### src/rtl/hdma_engine_v2_if.sv
// Bus bundle between the HDMA register decode / memory muxes and the VRAM DMA engine.
// The slave modport is the engine's view; master is the surrounding system.
interface hdma_engine_v2_if #(
    parameter int SRC_W = 16,
    parameter int DST_W = 13,
    parameter int LEN_W = 7
);
    logic             start;
    logic             start_mode;
    logic [LEN_W-1:0] start_len;
    logic [SRC_W-1:0] src_addr;
    logic [DST_W-1:0] dst_addr;
    logic             hblank;
    logic             lcd_on;
    logic             rd_en;
    logic [SRC_W-1:0] rd_addr;
    logic [7:0]       rd_data;
    logic             wr_en;
    logic [DST_W-1:0] wr_addr;
    logic [7:0]       wr_data;
    logic             cpu_stall;
    logic             active;
    logic [7:0]       hdma5_rd;
    logic             done;

    modport master (
        output start, start_mode, start_len, src_addr, dst_addr, hblank, lcd_on, rd_data,
        input  rd_en, rd_addr, wr_en, wr_addr, wr_data, cpu_stall, active, hdma5_rd, done
    );

    modport slave (
        input  start, start_mode, start_len, src_addr, dst_addr, hblank, lcd_on, rd_data,
        output rd_en, rd_addr, wr_en, wr_addr, wr_data, cpu_stall, active, hdma5_rd, done
    );
endinterface

### src/rtl/hdma_engine_v2.sv
// CGB VRAM DMA engine supporting general-purpose (back-to-back) and HBlank (one block per HBlank) transfers.
// Each block reads 2^BLK_LOG2 source bytes and writes them to VRAM one cycle later, stalling the CPU meanwhile.
module hdma_engine_v2 #(
    parameter int SRC_W    = 16,
    parameter int DST_W    = 13,
    parameter int LEN_W    = 7,
    parameter int BLK_LOG2 = 4
) (
    input logic              clk4_2,
    input logic              reset_n,
    hdma_engine_v2_if.slave  bus
);
    localparam int OFF_W = LEN_W + 1 + BLK_LOG2;
    localparam logic [SRC_W-1:0] SRC_MASK = ~SRC_W'((1 << BLK_LOG2) - 1);
    localparam logic [DST_W-1:0] DST_MASK = ~DST_W'((1 << BLK_LOG2) - 1);

    typedef enum logic [1:0] {IDLE, WAIT_HBL, COPY, LAST_WR} state_t;

    state_t              state, state_nx;
    logic [BLK_LOG2-1:0] idx, idx_nx;
    logic [LEN_W:0]      blk, blk_nx;
    logic [LEN_W-1:0]    len, len_nx;
    logic [SRC_W-1:0]    src_base, src_nx;
    logic [DST_W-1:0]    dst_base, dst_nx;
    logic                hdma_mode, mode_nx;
    logic                hblank_pend, pend_nx;
    logic                cancel_pend, cancel_nx;
    logic                restart_pend, restart_nx;
    logic [LEN_W-1:0]    rs_len, rs_len_nx;
    logic [SRC_W-1:0]    rs_src, rs_src_nx;
    logic [DST_W-1:0]    rs_dst, rs_dst_nx;
    logic [OFF_W-1:0]    rd_off, rd_off_nx;

    logic                rd_en_q, rd_en_nx;
    logic [SRC_W-1:0]    rd_addr_q, rd_addr_nx;
    logic                wr_en_q, wr_en_nx;
    logic [DST_W-1:0]    wr_addr_q, wr_addr_nx;
    logic                stall_q, stall_nx;
    logic                active_q, active_nx;
    logic                done_q, done_nx;
    logic [7:0]          hdma5_q, hdma5_nx;

    logic                load_new;
    logic                load_from_bus;
    logic                hdma_req;
    logic                cancel_req;
    logic                last_blk;
    logic [SRC_W-1:0]    src_aligned;
    logic [DST_W-1:0]    dst_aligned;
    logic [LEN_W:0]      rem_m1;

    assign hdma_req    = bus.start && bus.start_mode;
    assign cancel_req  = bus.start && !bus.start_mode;
    assign last_blk    = (blk == {1'b0, len});
    assign src_aligned = bus.src_addr & SRC_MASK;
    assign dst_aligned = bus.dst_addr & DST_MASK;

    // Sequencing: starts, cancels and restarts are only honoured at block boundaries,
    // so a block that has begun always finishes its final write.
    always_comb begin
        state_nx      = state;
        idx_nx        = idx;
        blk_nx        = blk;
        len_nx        = len;
        src_nx        = src_base;
        dst_nx        = dst_base;
        mode_nx       = hdma_mode;
        pend_nx       = hblank_pend;
        cancel_nx     = cancel_pend;
        restart_nx    = restart_pend;
        rs_len_nx     = rs_len;
        rs_src_nx     = rs_src;
        rs_dst_nx     = rs_dst;
        done_nx       = 1'b0;
        load_new      = 1'b0;
        load_from_bus = 1'b0;

        unique case (state)
            IDLE: begin
                if (bus.start) begin
                    load_new      = 1'b1;
                    load_from_bus = 1'b1;
                    state_nx      = (bus.start_mode && bus.lcd_on) ? WAIT_HBL : COPY;
                end
            end
            WAIT_HBL: begin
                if (cancel_req) begin
                    state_nx = IDLE;
                end else if (hdma_req) begin
                    load_new      = 1'b1;
                    load_from_bus = 1'b1;
                    state_nx      = bus.lcd_on ? WAIT_HBL : COPY;
                end else if (bus.hblank || hblank_pend || !bus.lcd_on) begin
                    state_nx = COPY;
                end
            end
            COPY, LAST_WR: begin
                if (bus.hblank) begin
                    pend_nx = 1'b1;
                end
                if (hdma_mode && hdma_req) begin
                    restart_nx = 1'b1;
                    cancel_nx  = 1'b0;
                    rs_len_nx  = bus.start_len;
                    rs_src_nx  = src_aligned;
                    rs_dst_nx  = dst_aligned;
                end else if (hdma_mode && cancel_req) begin
                    cancel_nx  = 1'b1;
                    restart_nx = 1'b0;
                end

                if (state == COPY) begin
                    idx_nx = idx + BLK_LOG2'(1);
                    if (idx == '1) begin
                        state_nx = LAST_WR;
                    end
                end else begin
                    blk_nx = blk + (LEN_W + 1)'(1);
                    if (restart_nx) begin
                        load_new = 1'b1;
                        state_nx = bus.lcd_on ? WAIT_HBL : COPY;
                    end else if (cancel_nx) begin
                        cancel_nx = 1'b0;
                        state_nx  = IDLE;
                    end else if (last_blk) begin
                        done_nx  = 1'b1;
                        state_nx = IDLE;
                    end else if (!hdma_mode || pend_nx || !bus.lcd_on) begin
                        state_nx = COPY;
                    end else begin
                        state_nx = WAIT_HBL;
                    end
                end
            end
            default: state_nx = IDLE;
        endcase

        if (load_new) begin
            src_nx     = load_from_bus ? src_aligned    : rs_src_nx;
            dst_nx     = load_from_bus ? dst_aligned    : rs_dst_nx;
            len_nx     = load_from_bus ? bus.start_len  : rs_len_nx;
            mode_nx    = load_from_bus ? bus.start_mode : 1'b1;
            blk_nx     = '0;
            idx_nx     = '0;
            pend_nx    = 1'b0;
            cancel_nx  = 1'b0;
            restart_nx = 1'b0;
        end

        if (state_nx == COPY && state != COPY) begin
            pend_nx = 1'b0;
        end
    end

    // Outputs are decoded from the next state so they can be registered with it.
    // Writes replay the previous cycle's read offset, matching the 1-cycle read latency.
    always_comb begin
        rd_off_nx  = {blk_nx, idx_nx};
        rd_en_nx   = (state_nx == COPY);
        rd_addr_nx = rd_en_nx ? src_nx + SRC_W'(rd_off_nx) : '0;
        wr_en_nx   = rd_en_q;
        wr_addr_nx = rd_en_q ? dst_base + DST_W'(rd_off) : '0;
        stall_nx   = (state_nx == COPY) || (state_nx == LAST_WR);
        active_nx  = (state_nx != IDLE);
        rem_m1     = {1'b0, len_nx} - blk_nx;

        if (state_nx == IDLE && state == IDLE) begin
            hdma5_nx = hdma5_q;
        end else if (done_nx) begin
            hdma5_nx = 8'hFF;
        end else begin
            hdma5_nx = {~active_nx, 7'(rem_m1)};
        end
    end

    always_ff @(posedge clk4_2 or negedge reset_n) begin
        if (!reset_n) begin
            state        <= IDLE;
            idx          <= '0;
            blk          <= '0;
            len          <= '0;
            src_base     <= '0;
            dst_base     <= '0;
            hdma_mode    <= 1'b0;
            hblank_pend  <= 1'b0;
            cancel_pend  <= 1'b0;
            restart_pend <= 1'b0;
            rs_len       <= '0;
            rs_src       <= '0;
            rs_dst       <= '0;
            rd_off       <= '0;
            rd_en_q      <= 1'b0;
            rd_addr_q    <= '0;
            wr_en_q      <= 1'b0;
            wr_addr_q    <= '0;
            stall_q      <= 1'b0;
            active_q     <= 1'b0;
            done_q       <= 1'b0;
            hdma5_q      <= 8'hFF;
        end else begin
            state        <= state_nx;
            idx          <= idx_nx;
            blk          <= blk_nx;
            len          <= len_nx;
            src_base     <= src_nx;
            dst_base     <= dst_nx;
            hdma_mode    <= mode_nx;
            hblank_pend  <= pend_nx;
            cancel_pend  <= cancel_nx;
            restart_pend <= restart_nx;
            rs_len       <= rs_len_nx;
            rs_src       <= rs_src_nx;
            rs_dst       <= rs_dst_nx;
            rd_off       <= rd_off_nx;
            rd_en_q      <= rd_en_nx;
            rd_addr_q    <= rd_addr_nx;
            wr_en_q      <= wr_en_nx;
            wr_addr_q    <= wr_addr_nx;
            stall_q      <= stall_nx;
            active_q     <= active_nx;
            done_q       <= done_nx;
            hdma5_q      <= hdma5_nx;
        end
    end

    assign bus.rd_en     = rd_en_q;
    assign bus.rd_addr   = rd_addr_q;
    assign bus.wr_en     = wr_en_q;
    assign bus.wr_addr   = wr_addr_q;
    assign bus.wr_data   = bus.rd_data;
    assign bus.cpu_stall = stall_q;
    assign bus.active    = active_q;
    assign bus.done      = done_q;
    assign bus.hdma5_rd  = hdma5_q;
endmodule

### src/flat_wrapper.sv
// flat-port wrapper written by rule: the top's interface ports become plain ports
module hdma_engine_v2_flat 
#(
    parameter int SRC_W    = 16,
    parameter int DST_W    = 13,
    parameter int LEN_W    = 7,
    parameter int BLK_LOG2 = 4
)
  (clk4_2, reset_n, bus_start, bus_start_mode, bus_start_len, bus_src_addr, bus_dst_addr, bus_hblank, bus_lcd_on, bus_rd_data, bus_rd_en, bus_rd_addr, bus_wr_en, bus_wr_addr, bus_wr_data, bus_cpu_stall, bus_active, bus_hdma5_rd, bus_done);
  hdma_engine_v2_if #(.SRC_W(SRC_W), .DST_W(DST_W), .LEN_W(LEN_W)) bus_i ();
  input logic clk4_2;
  input logic reset_n;
  input wire logic [$bits(bus_i.start)-1:0] bus_start;
  input wire logic [$bits(bus_i.start_mode)-1:0] bus_start_mode;
  input wire logic [$bits(bus_i.start_len)-1:0] bus_start_len;
  input wire logic [$bits(bus_i.src_addr)-1:0] bus_src_addr;
  input wire logic [$bits(bus_i.dst_addr)-1:0] bus_dst_addr;
  input wire logic [$bits(bus_i.hblank)-1:0] bus_hblank;
  input wire logic [$bits(bus_i.lcd_on)-1:0] bus_lcd_on;
  input wire logic [$bits(bus_i.rd_data)-1:0] bus_rd_data;
  output wire logic [$bits(bus_i.rd_en)-1:0] bus_rd_en;
  output wire logic [$bits(bus_i.rd_addr)-1:0] bus_rd_addr;
  output wire logic [$bits(bus_i.wr_en)-1:0] bus_wr_en;
  output wire logic [$bits(bus_i.wr_addr)-1:0] bus_wr_addr;
  output wire logic [$bits(bus_i.wr_data)-1:0] bus_wr_data;
  output wire logic [$bits(bus_i.cpu_stall)-1:0] bus_cpu_stall;
  output wire logic [$bits(bus_i.active)-1:0] bus_active;
  output wire logic [$bits(bus_i.hdma5_rd)-1:0] bus_hdma5_rd;
  output wire logic [$bits(bus_i.done)-1:0] bus_done;
  assign bus_i.start = bus_start;
  assign bus_i.start_mode = bus_start_mode;
  assign bus_i.start_len = bus_start_len;
  assign bus_i.src_addr = bus_src_addr;
  assign bus_i.dst_addr = bus_dst_addr;
  assign bus_i.hblank = bus_hblank;
  assign bus_i.lcd_on = bus_lcd_on;
  assign bus_i.rd_data = bus_rd_data;
  assign bus_rd_en = bus_i.rd_en;
  assign bus_rd_addr = bus_i.rd_addr;
  assign bus_wr_en = bus_i.wr_en;
  assign bus_wr_addr = bus_i.wr_addr;
  assign bus_wr_data = bus_i.wr_data;
  assign bus_cpu_stall = bus_i.cpu_stall;
  assign bus_active = bus_i.active;
  assign bus_hdma5_rd = bus_i.hdma5_rd;
  assign bus_done = bus_i.done;
  hdma_engine_v2 #(.SRC_W(SRC_W), .DST_W(DST_W), .LEN_W(LEN_W), .BLK_LOG2(BLK_LOG2)) u_core (.clk4_2(clk4_2), .reset_n(reset_n), .bus(bus_i));
endmodule
### config.mk
export PLATFORM = asap7
export DESIGN_NAME = hdma_engine_v2_flat
export DESIGN_NICKNAME = d
export VERILOG_FILES = /design/src/rtl/hdma_engine_v2_if.sv /design/src/rtl/hdma_engine_v2.sv /design/src/flat_wrapper.sv
export SDC_FILE = /design/constraint.sdc
export NUM_CORES = 1
export LEC_CHECK = 0
export ABC_AREA = 1
export BUFFER_PORTS_ARGS = -buffer_cell BUFx2_ASAP7_75t_R
export CORE_MARGIN = 3
export CORE_UTILIZATION = 55
export CORNER = WC
export CTS_BUF_LIST = BUFx8_ASAP7_75t_R
export CTS_CLUSTER_DIAMETER = 15
export DETAILED_ROUTE_END_ITERATION = 6
export PLACE_DENSITY = 0.89
export SYNTH_ARGS = -nofsm -noshare
export SYNTH_HDL_FRONTEND = slang
export SYNTH_SLANG_ARGS = --single-unit
### constraint.sdc
# times in ps, capacitances in fF
create_clock -name clk4_2 -period 980 [get_ports clk4_2]
set_input_delay 196 -clock clk4_2 [delete_from_list [all_inputs] [get_ports clk4_2]]
set_output_delay 196 -clock clk4_2 [all_outputs]
set_load 2 [all_outputs]
; After elaboration in Yosys (flattened, before gate mapping)
; Cells that the tools add are included.
[word_totals]
reg_bits = 144
in_bits = 50
elab_cells = 120
output_inout_bits = 50
[op_classes]
mux = 63
bitwise = 1
reduce_logical = 21
eq_ne = 8
add_sub_neg = 5
[ops]
columns = cell, n
row1 = two-way mux 16 bit, 5
row2 = two-way mux 13 bit, 4
row3 = two-way mux 8 bit, 4
row4 = two-way mux 1 bit, 28
row5 = two-way mux 7 bit, 4
row6 = two-way mux 2 bit, 12
row7 = adder 16 x 12 -> 16 bit, 1
row8 = adder 13 x 12 -> 13 bit, 1
row9 = two-way mux 4 bit, 3
row10 = adder 8 x 1 -> 8 bit (second input constant), 1
row11 = equality test 2 bit (second input constant), 4
row12 = equality test 8 x 7 -> 1 bit, 1
row13 = logical AND 1 bit, 7
row14 = subtractor 7 bit, 1
row15 = case mux 2 bit (3 select lines), 1
row16 = logical OR 1 bit, 5
row17 = adder 4 x 1 -> 4 bit (second input constant), 1
row18 = equality test 4 bit (second input constant), 1
row19 = zero test 2 bit, 2
row20 = nonzero test 2 bit, 2
row21 = zero test 1 bit, 3
row22 = case mux 1 bit (3 select lines), 1
row23 = nonzero test 3 bit, 1
row24 = equality test 2 x 1 -> 1 bit (second input constant), 1
row25 = 4 further kinds, 4

; Depth between registers and ports, before layout
; Gate-level depths: netlist (run 1).
[logic_depth]
ltp_word = 14
depth_mapped = 19
mapped_depth_nobuf = 17

; Worst setup path after synthesis (run 1)
; No wires, ideal clock.
[synth_timing]
path_type = input-to-reg
startpoint = input port bus_start_mode
endpoint = register u_core.hdma5_q[4] (netlist: u_core.bus.hdma5_rd[4])
n_path_buf = 3
required_time_ps = 944.9
setup_slack_ps = 51.3
setup_ps = 35.1
path_stages = 18
t_arrival_ps = 893.6
path_cell_list = BUFx6f NAND2x2 NOR2x2 AOI21x1 OAI21x1 BUFx3 OA22x2 OA21x2 BUFx2 NOR2x1 FAx1 NOR2x1 INVx1 OAI21x1 OAI21x1 FAx1 NOR2x1 AO21x1
[synth_via]
elab_chain_cells = 12
word_cells_on_any_way = 39
cone_classes = 1 x add/sub / 30 x mux / 8 x reduce/logical
[synth_lines]
columns = element, line
row1 = from (decl), flat_wrapper.sv:14  ; input wire logic [$bits(bus_i.start_mode)-1:0] bus_start_mode;
row2 = zero test 1 bit, hdma_engine_v2.sv:53  ; assign cancel_req = bus.start && !bus.start_mode;
row3 = logical AND 1 bit, hdma_engine_v2.sv:53
row4 = logical AND 1 bit, hdma_engine_v2.sv:107  ; end else if (hdma_mode && cancel_req) begin
row5 = two-way mux 1 bit, hdma_engine_v2.sv:107
row6 = two-way mux 1 bit, hdma_engine_v2.sv:101  ; if (hdma_mode && hdma_req) begin
row7 = two-way mux 1 bit, hdma_engine_v2.sv:78  ; unique case (state)
row8 = two-way mux 1 bit, hdma_engine_v2.sv:119  ; if (restart_nx) begin
row9 = two-way mux 1 bit, hdma_engine_v2.sv:112  ; if (state == COPY) begin
row10 = case mux 1 bit (3 select lines), hdma_engine_v2.sv:78
row11 = two-way mux 7 bit *, hdma_engine_v2.sv:138  ; if (load_new) begin
row12 = via u_core.len_nx[0], hdma_engine_v2.sv:22  ; logic [LEN_W-1:0] len, len_nx;
row13 = subtractor 7 bit *, hdma_engine_v2.sv:165  ; rem_m1 = {1'b0, len_nx} - blk_nx;
row14 = two-way mux 8 bit *, hdma_engine_v2.sv:169  ; end else if (done_nx) begin
row15 = to (signal assigned), hdma_engine_v2.sv:222  ; hdma5_q <= hdma5_nx;
row16 = to (decl), hdma_engine_v2.sv:41  ; logic [7:0] hdma5_q, hdma5_nx;
; The timed path passes the listed nets; every way through them passes the cells marked *. The select of a mux whose other input is x is not followed.
; A chain may end at the register's enable or synchronous reset.

; Final worst setup path (run 1)
[layout_timing]
startpoint = input port bus_start
endpoint = register u_core.hdma5_q[4] (netlist: u_core.bus.hdma5_rd[4])
[layout_via]
elab_chain_cells = 11
word_cells_on_any_way = 37
cone_classes = 1 x add/sub / 30 x mux / 6 x reduce/logical
[layout_lines]
columns = element, line
row1 = from (decl), flat_wrapper.sv:13  ; input wire logic [$bits(bus_i.start)-1:0] bus_start;
row2 = logical AND 1 bit, hdma_engine_v2.sv:53
row3 = logical AND 1 bit, hdma_engine_v2.sv:107
row4 = two-way mux 1 bit, hdma_engine_v2.sv:107
row5 = two-way mux 1 bit, hdma_engine_v2.sv:101
row6 = two-way mux 1 bit, hdma_engine_v2.sv:78
row7 = two-way mux 1 bit, hdma_engine_v2.sv:119
row8 = two-way mux 1 bit, hdma_engine_v2.sv:112
row9 = case mux 1 bit (3 select lines) *, hdma_engine_v2.sv:78
row10 = two-way mux 8 bit *, hdma_engine_v2.sv:138
row11 = via u_core.blk_nx[1], hdma_engine_v2.sv:21  ; logic [LEN_W:0] blk, blk_nx;
row12 = subtractor 7 bit *, hdma_engine_v2.sv:165
row13 = two-way mux 8 bit *, hdma_engine_v2.sv:169
; Marked as above.

==> results of run 1 <==
[flip-flops by register name, indices dropped and copies added (netlist names), 3 cells and up]
signal               flops
u_core.bus.rd_addr      16
u_core.rs_src           16
u_core.src_base         16
u_core.bus.wr_addr      13
u_core.dst_base         13
u_core.rs_dst           13
u_core.blk               8
u_core.bus.hdma5_rd      8
u_core.len               7
u_core.rs_len            7
u_core.idx               3
[synth_stat cells (all sizes together)]
library cell / count / area (sq um)
OAI21: 75 / 8.75
NOR3: 8 / 1.41
AO21: 40 / 3.50
AND4: 2 / 0.204
OR3: 8 / 0.700
NAND3: 25 / 4.14
OA211: 2 / 0.233
AND2: 33 / 2.89
AND3: 13 / 1.14
INV: 185 / 8.37
BUF: 60 / 4.88
XNOR2: 7 / 1.12
XOR2: 22 / 3.53
AOI21: 62 / 7.23
AOI22: 11 / 1.60
OR4: 2 / 0.204
FA: 5 / 1.02
OA21: 35 / 3.57
OA22: 2 / 0.292
AO32: 10 / 1.17
OR2: 10 / 0.875
DFFASRHQN: 131 / 49.7
AOI211: 1 / 0.175
NAND2: 84 / 7.81
TIEHI: 1 / 0.0437
MAJ: 5 / 0.656
NOR2: 117 / 10.8
OAI22: 3 / 0.437
[stage by stage]
stage	cells	util	cell area [sq um]	total power [mW]	hold slack (ps)
floorplan	1089	-	132	0.797	75.4
global placement	1229	0.611	137	0.858	77.8
detailed placement	1229	0.611	137	0.868	79.1
CTS	1261	0.631	142	0.975	78.9
global route	1261	0.631	142	1.01	82.3
finish	1261	0.631	142	0.972	78.9
[layout make-up]
class / instances / share of cell area
flip-flops and latches: 131 / 0.351
inverters: 185 / 0.0591
repair buffers: 90 / 0.0482
well taps: 110 / 0.0226
multi-input cells: 582 / 0.448
clock inverters: 11 / 0.00515
tie cells: 131 / 0.0404
clock buffers: 21 / 0.0259
[how the worst max path moves through the flow]
stage | to | slack, ps | cells past startpoint
floorplan | u_core.bus.hdma5_rd[4] | 51 | 18
global placement | u_core.bus.hdma5_rd[4] | 62 | 15
detailed placement | u_core.bus.hdma5_rd[4] | 54 | 15
CTS | u_core.bus.hdma5_rd[4] | 147 | 15
global route | u_core.bus.hdma5_rd[4] | 120 | 15
finish | u_core.bus.hdma5_rd[4] | 143 | 15
[report_power, final]
part	total (mW)	internal [mW]	switching, mW
registers	0.250	0.211	0.0387
clock network	0.106	0.0593	0.0465
logic	0.616	0.260	0.354
total	0.972	0.531	0.440
[per-layer routing]
layer / global-route usage / vias up / routed length [um]
M7: 0 / - / 0
M6: 0.000531 / 0 / 0
M5: 0.0250 / 10 / 114
M4: 0.0213 / 83 / 281
M3: 0.141 / 512 / 1280
M2: 0.139 / 4599 / 804
M1: - / 3205 / -
[worst max-delay path, stage by stage]
cell and delay, ps:
BUFx2 47, INVx2 34, AOI211x1 58, INVx2 52
OAI21x1 29, BUFx6f 75, NOR2x2 47, FAx1 81
NOR2x1 52, INVx1 28, OAI21x1 21, OAI21x1 33
FAx1 79, NOR2x1 23, AO21x1 27
[kinds of logic (layout without fill, tap and decap cells)]
family,count (synthesis),in the layout
AO/OA/AOI/OAI,241,241
other,1,131
flip-flops,131,131
buffers and inverters,245,307
adder cells (fa/ha/maj),10,10
XOR/XNOR,29,29
AND/OR/NAND/NOR,302,302
==> implementation parameters, run 1 <==
Parameter                              Value

Outcome
  Result of the run    completed

Setup path
  Critical path peak fanout    34
  CP Capture Type    register
  Reg2reg end    u_core.bus.hdma5_rd[4]
  Critical path type    primary input to register
  R2r setup slk    157 ps
  Launch point of the critical path    bus_start
  Worst path required time    1037 ps
  Register-to-Register Path Depth    14
  Launch instance of the worst register-to-register path    u_core.bus.cpu_stall
  Startpoint type of the worst setup path    primary input
  Arr. time, crit path    895 ps

Synth
  Yosys warning count    1
  Sequential share of the synthesized area    0.393
  Simple-gate share of the synthesized area    0.239
  Xor/xnor share of the synthesized area    0.0368
  Number of distinct standard cells referenced by the synthesized netlist    38
  Cells after Synth    959
  Dominant combinational cell family by area after synthesis    simple AND/OR/NAND/NOR gates
  Post-Syn Area per Cell    0.132 sq um
  Synthesis-stage register bit count    131
  Combined area of all synthesized cells    126 sq um
  Adder and majority cell fraction of the synthesized area    0.0133
  Synthesized-area fraction occupied by ao, oa, aoi and oai cells    0.213

Cells and area
  Number of inserted filler cells in the final layout    1085
  Most common cell after layout, fill and taps aside    INVx1
  Layout Nets    1193
  Area of combinational cells with multiple inputs    63.5 sq um
  Leading cell types in the layout, fill and taps excluded    173 x INVx1, 131 x DFFASRHQNx1, 131 x TIEHIx1
  Area of all sequential standard cells    49.7 sq um
  Ratio of cells with drive above 1 in the final layout    0.235
  Synth-to-Final Area Change    12.1%
  Number of antenna cells inserted    0

Detailed routing
  Total detailed-routing wirelength    2480 um
  Violation count after the first detailed-routing iteration    154
  Routed Antenna Nets    0
  Routed via count    8409
  Detail-routed net length per standard cell    1.97 um
  DRC violation count after routing    0
  Drt pass-1 iters    4
  Vias per inst    6.67

Clocking
  Clock tree from TritonCTS    done
  Setup fix buffers added after clock tree synthesis    0
  Clock Tree Buf Depth    2
  Clock tree root buffer cell    BUFx8
  Number of buffers inserted for hold repair after clock tree synthesis    0
  Post-CTS clock slew at the launch and capture registers of the worst setup and hold paths    22 ps
  Clock sink total    131
  Worst skew pair latency    90 ps
  Post-cts repair resize count    0
  Number of buffers created by CTS    17
  Depth of the CTS H-tree    4

Timing
  Minimum clock period    837 ps
  Worst setup skew after layout    5.97 ps
  Part of the cycle the worst path needs    0.854
  Pins over their slew limit    0
  Slew Limit Headroom    0.342
  Setup tns final    0 ps
  Fmax    1190 MHz
  Unrepaired setup endpoints after global routing    false
  Worst-margin pin slew    211 ps
  Minimum setup slack in the final design    143 ps
  Fin. Hold Viols    0
  Total setup violations reported at the end of the flow    0

Global routing
  Via count of the first global-routing pass    7727
  Pin count of the biggest net entering global routing    75
  Combined global-route utilization of all metal layers    0.0673
  Leftover overflow at the end of global routing    0
  Global-route wire length before repair    3940 um

Placement
  Final weighted congestion of routability-driven global placement    0.562
  Number of buffers added on ports    75
  Estimated wirelength of the detail-placed design    1930 um
  Placement Setup Slack    53.6 ps

Floorplanning
  Ports placed on the boundary    100
  X dimension of the die    21.2 um
  Die footprint    448 sq um
  Placement Rows    55
  Initial core utilization    0.563
  Standard cell core area    225 sq um
  Overall die height    21.2 um

Power
  PwrDens    6860 nW/um^2
  Leakage    1320 nW
  Maximum ir drop on the vdd rail    2.42 mV

Worst hold path
  Hold Path Class    register to register
  Count of cells along the worst hold path    1
  Terminating pin of the worst hold path    u_core.rs_src[12]
  Launch point of the worst hold path    u_core.rs_src[12]

Flow run
  Maximum Capacitance Violations    0
No activity file was read; power rests on OpenSTA's default activity.
==> run 2, diff against run 1 <==
==> constraint.sdc (replaced) <==
# times in ps, capacitances in fF
create_clock -name clk4_2 -period 980 [get_ports clk4_2]
set_input_delay 98 -clock clk4_2 [delete_from_list [all_inputs] [get_ports clk4_2]]
set_output_delay 98 -clock clk4_2 [all_outputs]
set_load 2 [all_outputs]
==> run 2 against run 1 <==
Sequential share of layout area rose by 0.13 points. Final cell count down 0.16%. Combinational power about the same. Die area unchanged. First-iteration DRC count fell by 36%. Clock-buffer cell count fell by 3. Critical endpoint is now u_core.bus.rd_addr[8].
==> implementation parameters, run 2 (synthesis gave the netlist of run 1 again) <==
Parameter                              Value

Outcome
  Result of the run    completed (unchanged)

Worst hold path
  Hold Path Class    primary input to async pin (was register to register)

Floorplanning
  Placement Rows    55 (unchanged)
  Overall die height    21.2 um (unchanged)
  Standard cell core area    225 sq um (unchanged)
  Initial core utilization    0.563 (unchanged)
  Die footprint    448 sq um (unchanged)
  X dimension of the die    21.2 um (unchanged)
  Ports placed on the boundary    100 (unchanged)

Global routing
  Leftover overflow at the end of global routing    0 (unchanged)
  Via count of the first global-routing pass    7866 (was 7727)
  Pin count of the biggest net entering global routing    77 (was 75)
  Combined global-route utilization of all metal layers    0.0678 (was 0.0673)
  Global-route wire length before repair    4000 um (was 3940 um)

Clocking
  Worst skew pair latency    91 ps (was 90 ps)
  Clock sink total    131 (unchanged)
  Post-CTS clock slew at the launch and capture registers of the worst setup and hold paths    23 ps (was 22 ps)
  Post-cts repair resize count    0 (unchanged)
  Clock tree root buffer cell    BUFx8 (unchanged)
  Number of buffers inserted for hold repair after clock tree synthesis    0 (unchanged)
  Setup fix buffers added after clock tree synthesis    0 (unchanged)
  Clock tree from TritonCTS    done (unchanged)
  Clock Tree Buf Depth    2 (unchanged)
  Depth of the CTS H-tree    4 (unchanged)
  Number of buffers created by CTS    17 (unchanged)

Detailed routing
  DRC violation count after routing    0 (unchanged)
  Vias per inst    6.65 (was 6.67)
  Drt pass-1 iters    4 (unchanged)
  Routed wire length on M4    305 um (was 281 um)
  Total detailed-routing wirelength    2510 um (was 2480 um)
  Routed Antenna Nets    0 (unchanged)
  Detail-routed net length per standard cell    1.99 um (was 1.97 um)
  Routed length on M2    786 um (was 804 um)
  Routed via count    8376 (was 8409)
  Violation count after the first detailed-routing iteration    99 (was 154)
  Sum of M3 wire segment lengths after detailed routing    1310 um (was 1280 um)

Placement
  Estimated wirelength of the detail-placed design    1950 um (was 1930 um)
  Placed instance area    137 sq um (about the same)
  Placement Setup Slack    126 ps (was 53.6 ps)
  Number of buffers added on ports    75 (unchanged)
  Final weighted congestion of routability-driven global placement    0.552 (was 0.562)

Timing
  Fmax    1170 MHz (was 1190 MHz)
  Worst setup skew after layout    6.22 ps (was 5.97 ps)
  Pins over their slew limit    0 (unchanged)
  Fin. Hold Viols    0 (unchanged)
  Worst-margin pin slew    233 ps (was 211 ps)
  Minimum setup slack in the final design    123 ps (was 143 ps)
  Slew Limit Headroom    0.273 (was 0.342)
  Total setup violations reported at the end of the flow    0 (unchanged)
  Part of the cycle the worst path needs    0.874 (was 0.854)
  Setup tns final    0 ps (unchanged)
  Minimum clock period    857 ps (was 837 ps)
  Smallest hold slack    27.1 ps (was 78.9 ps)
  Unrepaired setup endpoints after global routing    false (unchanged)

Setup path
  Worst path required time    1039 ps (was 1037 ps)
  Slowest stage cell on the critical path    DFFASRHQNx1 (was FAx1)
  Delay of the slowest critical-path stage    135 ps (was 81 ps)
  CP Capture Type    register (unchanged)
  Arr. time, crit path    915 ps (was 895 ps)
  Critical path peak fanout    38 (was 34)
  Critical path type    register to register (was primary input to register)
  Critical path, cell by cell    INVx1 > AOI211x1 > BUFx5 > AOI21x1 > BUFx3 > NAND2x1 > INVx2 > NAND2x1 > AOI21x1 > OAI21x1 > INVx1 > AND2x2 > NOR2x1 > OAI21x1 > NOR2x2 (was BUFx2 > INVx2 > AOI211x1 > INVx2 > OAI21x1 > BUFx6f > NOR2x2 > FAx1 > NOR2x1 > INVx1 > OAI21x1 > OAI21x1 > FAx1 > NOR2x1 > AO21x1)
  Startpoint type of the worst setup path    register (was primary input)

Cells and area
  Post-route cell area    141 sq um (was 142 sq um)
  Number of inserted filler cells in the final layout    1135 (was 1085)
  Layout Nets    1192 (was 1193)
  Leading cell types in the layout, fill and taps excluded    174 x INVx1, 131 x DFFASRHQNx1, 131 x TIEHIx1 (was 173 x INVx1, 131 x DFFASRHQNx1, 131 x TIEHIx1)
  Number of antenna cells inserted    0 (unchanged)
  Ratio of cells with drive above 1 in the final layout    0.232 (was 0.235)
  Most common cell after layout, fill and taps aside    INVx1 (unchanged)
  Synth-to-Final Area Change    11.6% (was 12.1%)

Power
  Total Power    964 uW (was 972 uW)
  PwrDens    6830 nW/um^2 (was 6860 nW/um^2)
  Leakage    1310 nW (was 1320 nW)
  Maximum ir drop on the vdd rail    2.62 mV (was 2.42 mV)

Flow run
  Maximum Capacitance Violations    0 (unchanged)
run 2: cell count changes in the layout (fill, tap and decap cells not counted), sizes merged:
cell,before,now
BUF,111,107
INV,196,198
run 2: power breakdown:
part	leakage (nW)	switching, mW	internal (mW)
Clock	71.1	0.0466	0.0518
Sequential	316	0.0388	0.211
Combinational	924	0.355	0.260
run 2: critical path: cells and delay by family (launching register included):
family                 cells  cell delay, ps
AO/OA/AOI/OAI              5             185
buffers and inverters      5             292
flip-flops                 1             135
AND/OR/NAND/NOR            5             197
run 2: final timing paths:
kind                                 startpoint                     end  slack (ps)  cells after the start
max                        u_core.bus.cpu_stall   u_core.bus.rd_addr[8]         123                     15
min                                     reset_n        u_core.bus.wr_en          27                      1
max reg2reg                u_core.bus.cpu_stall   u_core.bus.rd_addr[8]         123                     15
min reg2reg                   u_core.rs_src[12]       u_core.rs_src[12]          79                      1
max in group asynchronous               reset_n  u_core.bus.hdma5_rd[7]         721                      2
min in group clk4_2            bus_src_addr[12]       u_core.rs_src[12]          45                      3
run 2: per-stage QoR:
stage	util	std cells
after floorplan	-	1089
after global placement	0.611	1228
after detailed placement	0.611	1228
after CTS	0.629	1259
after global routing	0.629	1259
final	0.629	1259
run 2: layout make-up:
type / count / area (sq um) / area share
multi-input cells: 582 / 63.5 / 0.450
flip-flops and latches: 131 / 49.7 / 0.352
inverters: 185 / 8.37 / 0.0593
repair buffers: 89 / 6.68 / 0.0473
tie cells: 131 / 5.73 / 0.0406
well taps: 110 / 3.21 / 0.0227
clock buffers: 18 / 3.15 / 0.0223
clock inverters: 13 / 0.860 / 0.00610
run 2: routing by layer:
layer,track usage,part of all wire
M4,0.0269,0.12
M6,0.000531,0
M2,0.137,0.31
M5,0.0201,0.041
M3,0.145,0.52
M7,0,0
==> run 3, diff against run 2 <==
CORE_MARGIN = unset   (was 3)
==> run 3 against run 2 <==
Sequential power hardly changed. Core utilization is 0.27 points higher. Clock skew is 0.25 ps lower. Setup slack better by 40 ps. Routed wire length is 6.4% lower. Combinational power hardly changed. Clock power is 9% higher.
==> implementation parameters, run 3 (synthesis gave the netlist of run 1 again) <==
Parameter                              Value

Cells and area
  Count of non-filler cells in the finished layout    1262 (was 1259)
  Number of antenna cells inserted    0 (unchanged)
  Leading cell types in the layout, fill and taps excluded    173 x INVx1, 131 x DFFASRHQNx1, 131 x TIEHIx1 (was 174 x INVx1, 131 x DFFASRHQNx1, 131 x TIEHIx1)
  Synth-to-Final Area Change    12.1% (was 11.6%)
  Layout Nets    1194 (was 1192)
  Most common cell after layout, fill and taps aside    INVx1 (unchanged)
  Ratio of cells with drive above 1 in the final layout    0.235 (was 0.232)

Setup path
  Arr. time, crit path    876 ps (was 915 ps)
  Slowest stage cell on the critical path    DFFASRHQNx1 (unchanged)
  Startpoint type of the worst setup path    register (unchanged)
  Critical path, cell by cell    INVx1 > AOI211x1 > BUFx5 > AOI22x1 > OA21x2 > INVx1 > FAx1 > NOR2x1 > INVx1 > OAI21x1 > OAI21x1 > FAx1 > NOR2x1 > AO21x1 (was INVx1 > AOI211x1 > BUFx5 > AOI21x1 > BUFx3 > NAND2x1 > INVx2 > NAND2x1 > AOI21x1 > OAI21x1 > INVx1 > AND2x2 > NOR2x1 > OAI21x1 > NOR2x2)
  CP dominant cell by count    INVx1
  Register-to-Register Path Depth    14 (was 15)
  CP Capture Type    register (unchanged)
  Delay of the slowest critical-path stage    125 ps (was 135 ps)
  Critical path peak fanout    37 (was 38)
  R2r setup slk    163 ps (was 123 ps)
  Worst path buffer plus inverter count    4 (was 5)
  Critical path's top delay family    compound AO/OA/AOI/OAI gates (was buffers and inverters)
  Critical path type    register to register (unchanged)
  Worst path required time    1039 ps (about the same)
  Reg2reg end    u_core.bus.hdma5_rd[4] (was u_core.bus.rd_addr[8])
  Launch instance of the worst register-to-register path    u_core.state[0] (was u_core.bus.cpu_stall)

Timing
  Unrepaired setup endpoints after global routing    false (unchanged)
  Total setup violations reported at the end of the flow    0 (unchanged)
  Pins over their slew limit    0 (unchanged)
  Smallest hold slack    24.7 ps (was 27.1 ps)
  Worst setup skew after layout    5.97 ps (was 6.22 ps)
  Minimum clock period    817 ps (was 857 ps)
  Slew Limit Headroom    0.110 (was 0.273)
  Setup tns final    0 ps (unchanged)
  Part of the cycle the worst path needs    0.833 (was 0.874)
  Worst-margin pin slew    285 ps (was 233 ps)
  Fmax    1220 MHz (was 1170 MHz)
  Minimum setup slack in the final design    163 ps (was 123 ps)
  Fin. Hold Viols    0 (unchanged)

Clocking
  Post-cts repair resize count    0 (unchanged)
  Clock tree root buffer cell    BUFx8 (unchanged)
  Clock sink total    131 (unchanged)
  Number of buffers inserted for hold repair after clock tree synthesis    0 (unchanged)
  Clock tree from TritonCTS    done (unchanged)
  Clock Tree Buf Depth    2 (unchanged)
  Setup fix buffers added after clock tree synthesis    0 (unchanged)
  Worst skew pair latency    91 ps (about the same)
  Post-CTS clock slew at the launch and capture registers of the worst setup and hold paths    23 ps (about the same)
  Depth of the CTS H-tree    4 (unchanged)
  Number of buffers created by CTS    17 (unchanged)

Power
  Maximum ir drop on the vdd rail    2.69 mV (was 2.62 mV)
  PwrDens    6850 nW/um^2 (was 6830 nW/um^2)
  Leakage    1320 nW (was 1310 nW)

Floorplanning
  Placement Rows    55 (unchanged)
  X dimension of the die    17.2 um (was 21.2 um)
  Die footprint    295 sq um (was 448 sq um)
  Ports placed on the boundary    100 (unchanged)
  Overall die height    17.2 um (was 21.2 um)
  Initial core utilization    0.563 (unchanged)
  Standard cell core area    225 sq um (unchanged)

Global routing
  Leftover overflow at the end of global routing    0 (unchanged)
  Global-route wire length before repair    3820 um (was 4000 um)
  Combined global-route utilization of all metal layers    0.0992 (was 0.0678)
  Pin count of the biggest net entering global routing    81 (was 77)
  Via count of the first global-routing pass    7881 (was 7866)

Placement
  Number of buffers added on ports    75 (unchanged)
  Placement Setup Slack    161 ps (was 126 ps)
  Inst Count DP    1230 (was 1228)
  Estimated wirelength of the detail-placed design    1800 um (was 1950 um)
  Final weighted congestion of routability-driven global placement    0.562 (was 0.552)

Detailed routing
  Routed Antenna Nets    0 (unchanged)
  Total detailed-routing wirelength    2350 um (was 2510 um)
  Vias per inst    6.66 (was 6.65)
  Violation count after the first detailed-routing iteration    155 (was 99)
  Drt pass-1 iters    6 (was 4)
  Routed wire length on M4    271 um (was 305 um)
  Detail-routed net length per standard cell    1.86 um (was 1.99 um)
  DRC violation count after routing    0 (unchanged)
  Sum of M3 wire segment lengths after detailed routing    1270 um (was 1310 um)
  Routed via count    8409 (was 8376)
  Routed length on M2    746 um (was 786 um)

Worst hold path
  Hold Path Class    primary input to async pin (unchanged)

Flow run
  Maximum Capacitance Violations    0 (unchanged)

Outcome
  Result of the run    completed (unchanged)
-- run 3: metrics by stage --
stage               cell area (sq um)  power [mW]   util
floorplan                         132       0.797      -
global placement                  137       0.855  0.612
detailed placement                137       0.864  0.612
CTS                               142       0.972  0.631
global route                      142        1.01  0.631
finish                            142       0.971  0.631
-- run 3: report_power, final --
group	internal (mW)	switching [mW]	total (mW)
logic	0.260	0.353	0.614
clock network	0.0593	0.0474	0.107
registers	0.211	0.0388	0.250
total	0.531	0.439	0.971
-- run 3: how the worst max path moves through the flow --
stage	from	endpoint	slack, ps	depth (start not counted)
6_report	u_core.state[0]	u_core.bus.hdma5_rd[4]	163	14
5_1_grt	u_core.hdma_mode	u_core.bus.hdma5_rd[4]	129	15
3_5_place_dp	bus_start	u_core.bus.hdma5_rd[4]	161	15
3_3_place_gp	bus_start	u_core.bus.hdma5_rd[4]	173	15
2_1_floorplan	u_core.bus.cpu_stall	u_core.bus.hdma5_rd[4]	143	17
4_1_cts	u_core.hdma_mode	u_core.bus.hdma5_rd[4]	164	15
-- run 3: area by class of cell --
class	count	area, sq um
tie	131	5.73
inverter	185	8.37
clock inverter	11	0.729
tap	110	3.21
fill	1094	82.8
multi-input combinational	582	63.5
sequential	131	49.7
timing repair buffer	91	6.88
clock buffer	21	3.67
-- run 3: worst register-to-register path, stage delays in order (launching register included) --
cell         delay [ps]
DFFASRHQNx1         125
INVx1                50
AOI211x1             64
BUFx5                92
AOI22x1              58
OA21x2               42
INVx1                20
FAx1                 73
NOR2x1               53
INVx1                28
OAI21x1              21
OAI21x1              32
FAx1                 78
NOR2x1               23
AO21x1               27
-- run 3: per-layer routing --
| layer | vias to the layer above | part of all wire | GRT usage |
|---|---|---|---|
| M6 | 0 | 0 | 0.000422 |
| M7 | - | 0 | 0 |
| M3 | 543 | 0.54 | 0.217 |
| M4 | 78 | 0.12 | 0.0237 |
| M5 | 4 | 0.025 | 0.0250 |
| M1 | 3207 | - | - |
| M2 | 4577 | 0.32 | 0.216 |
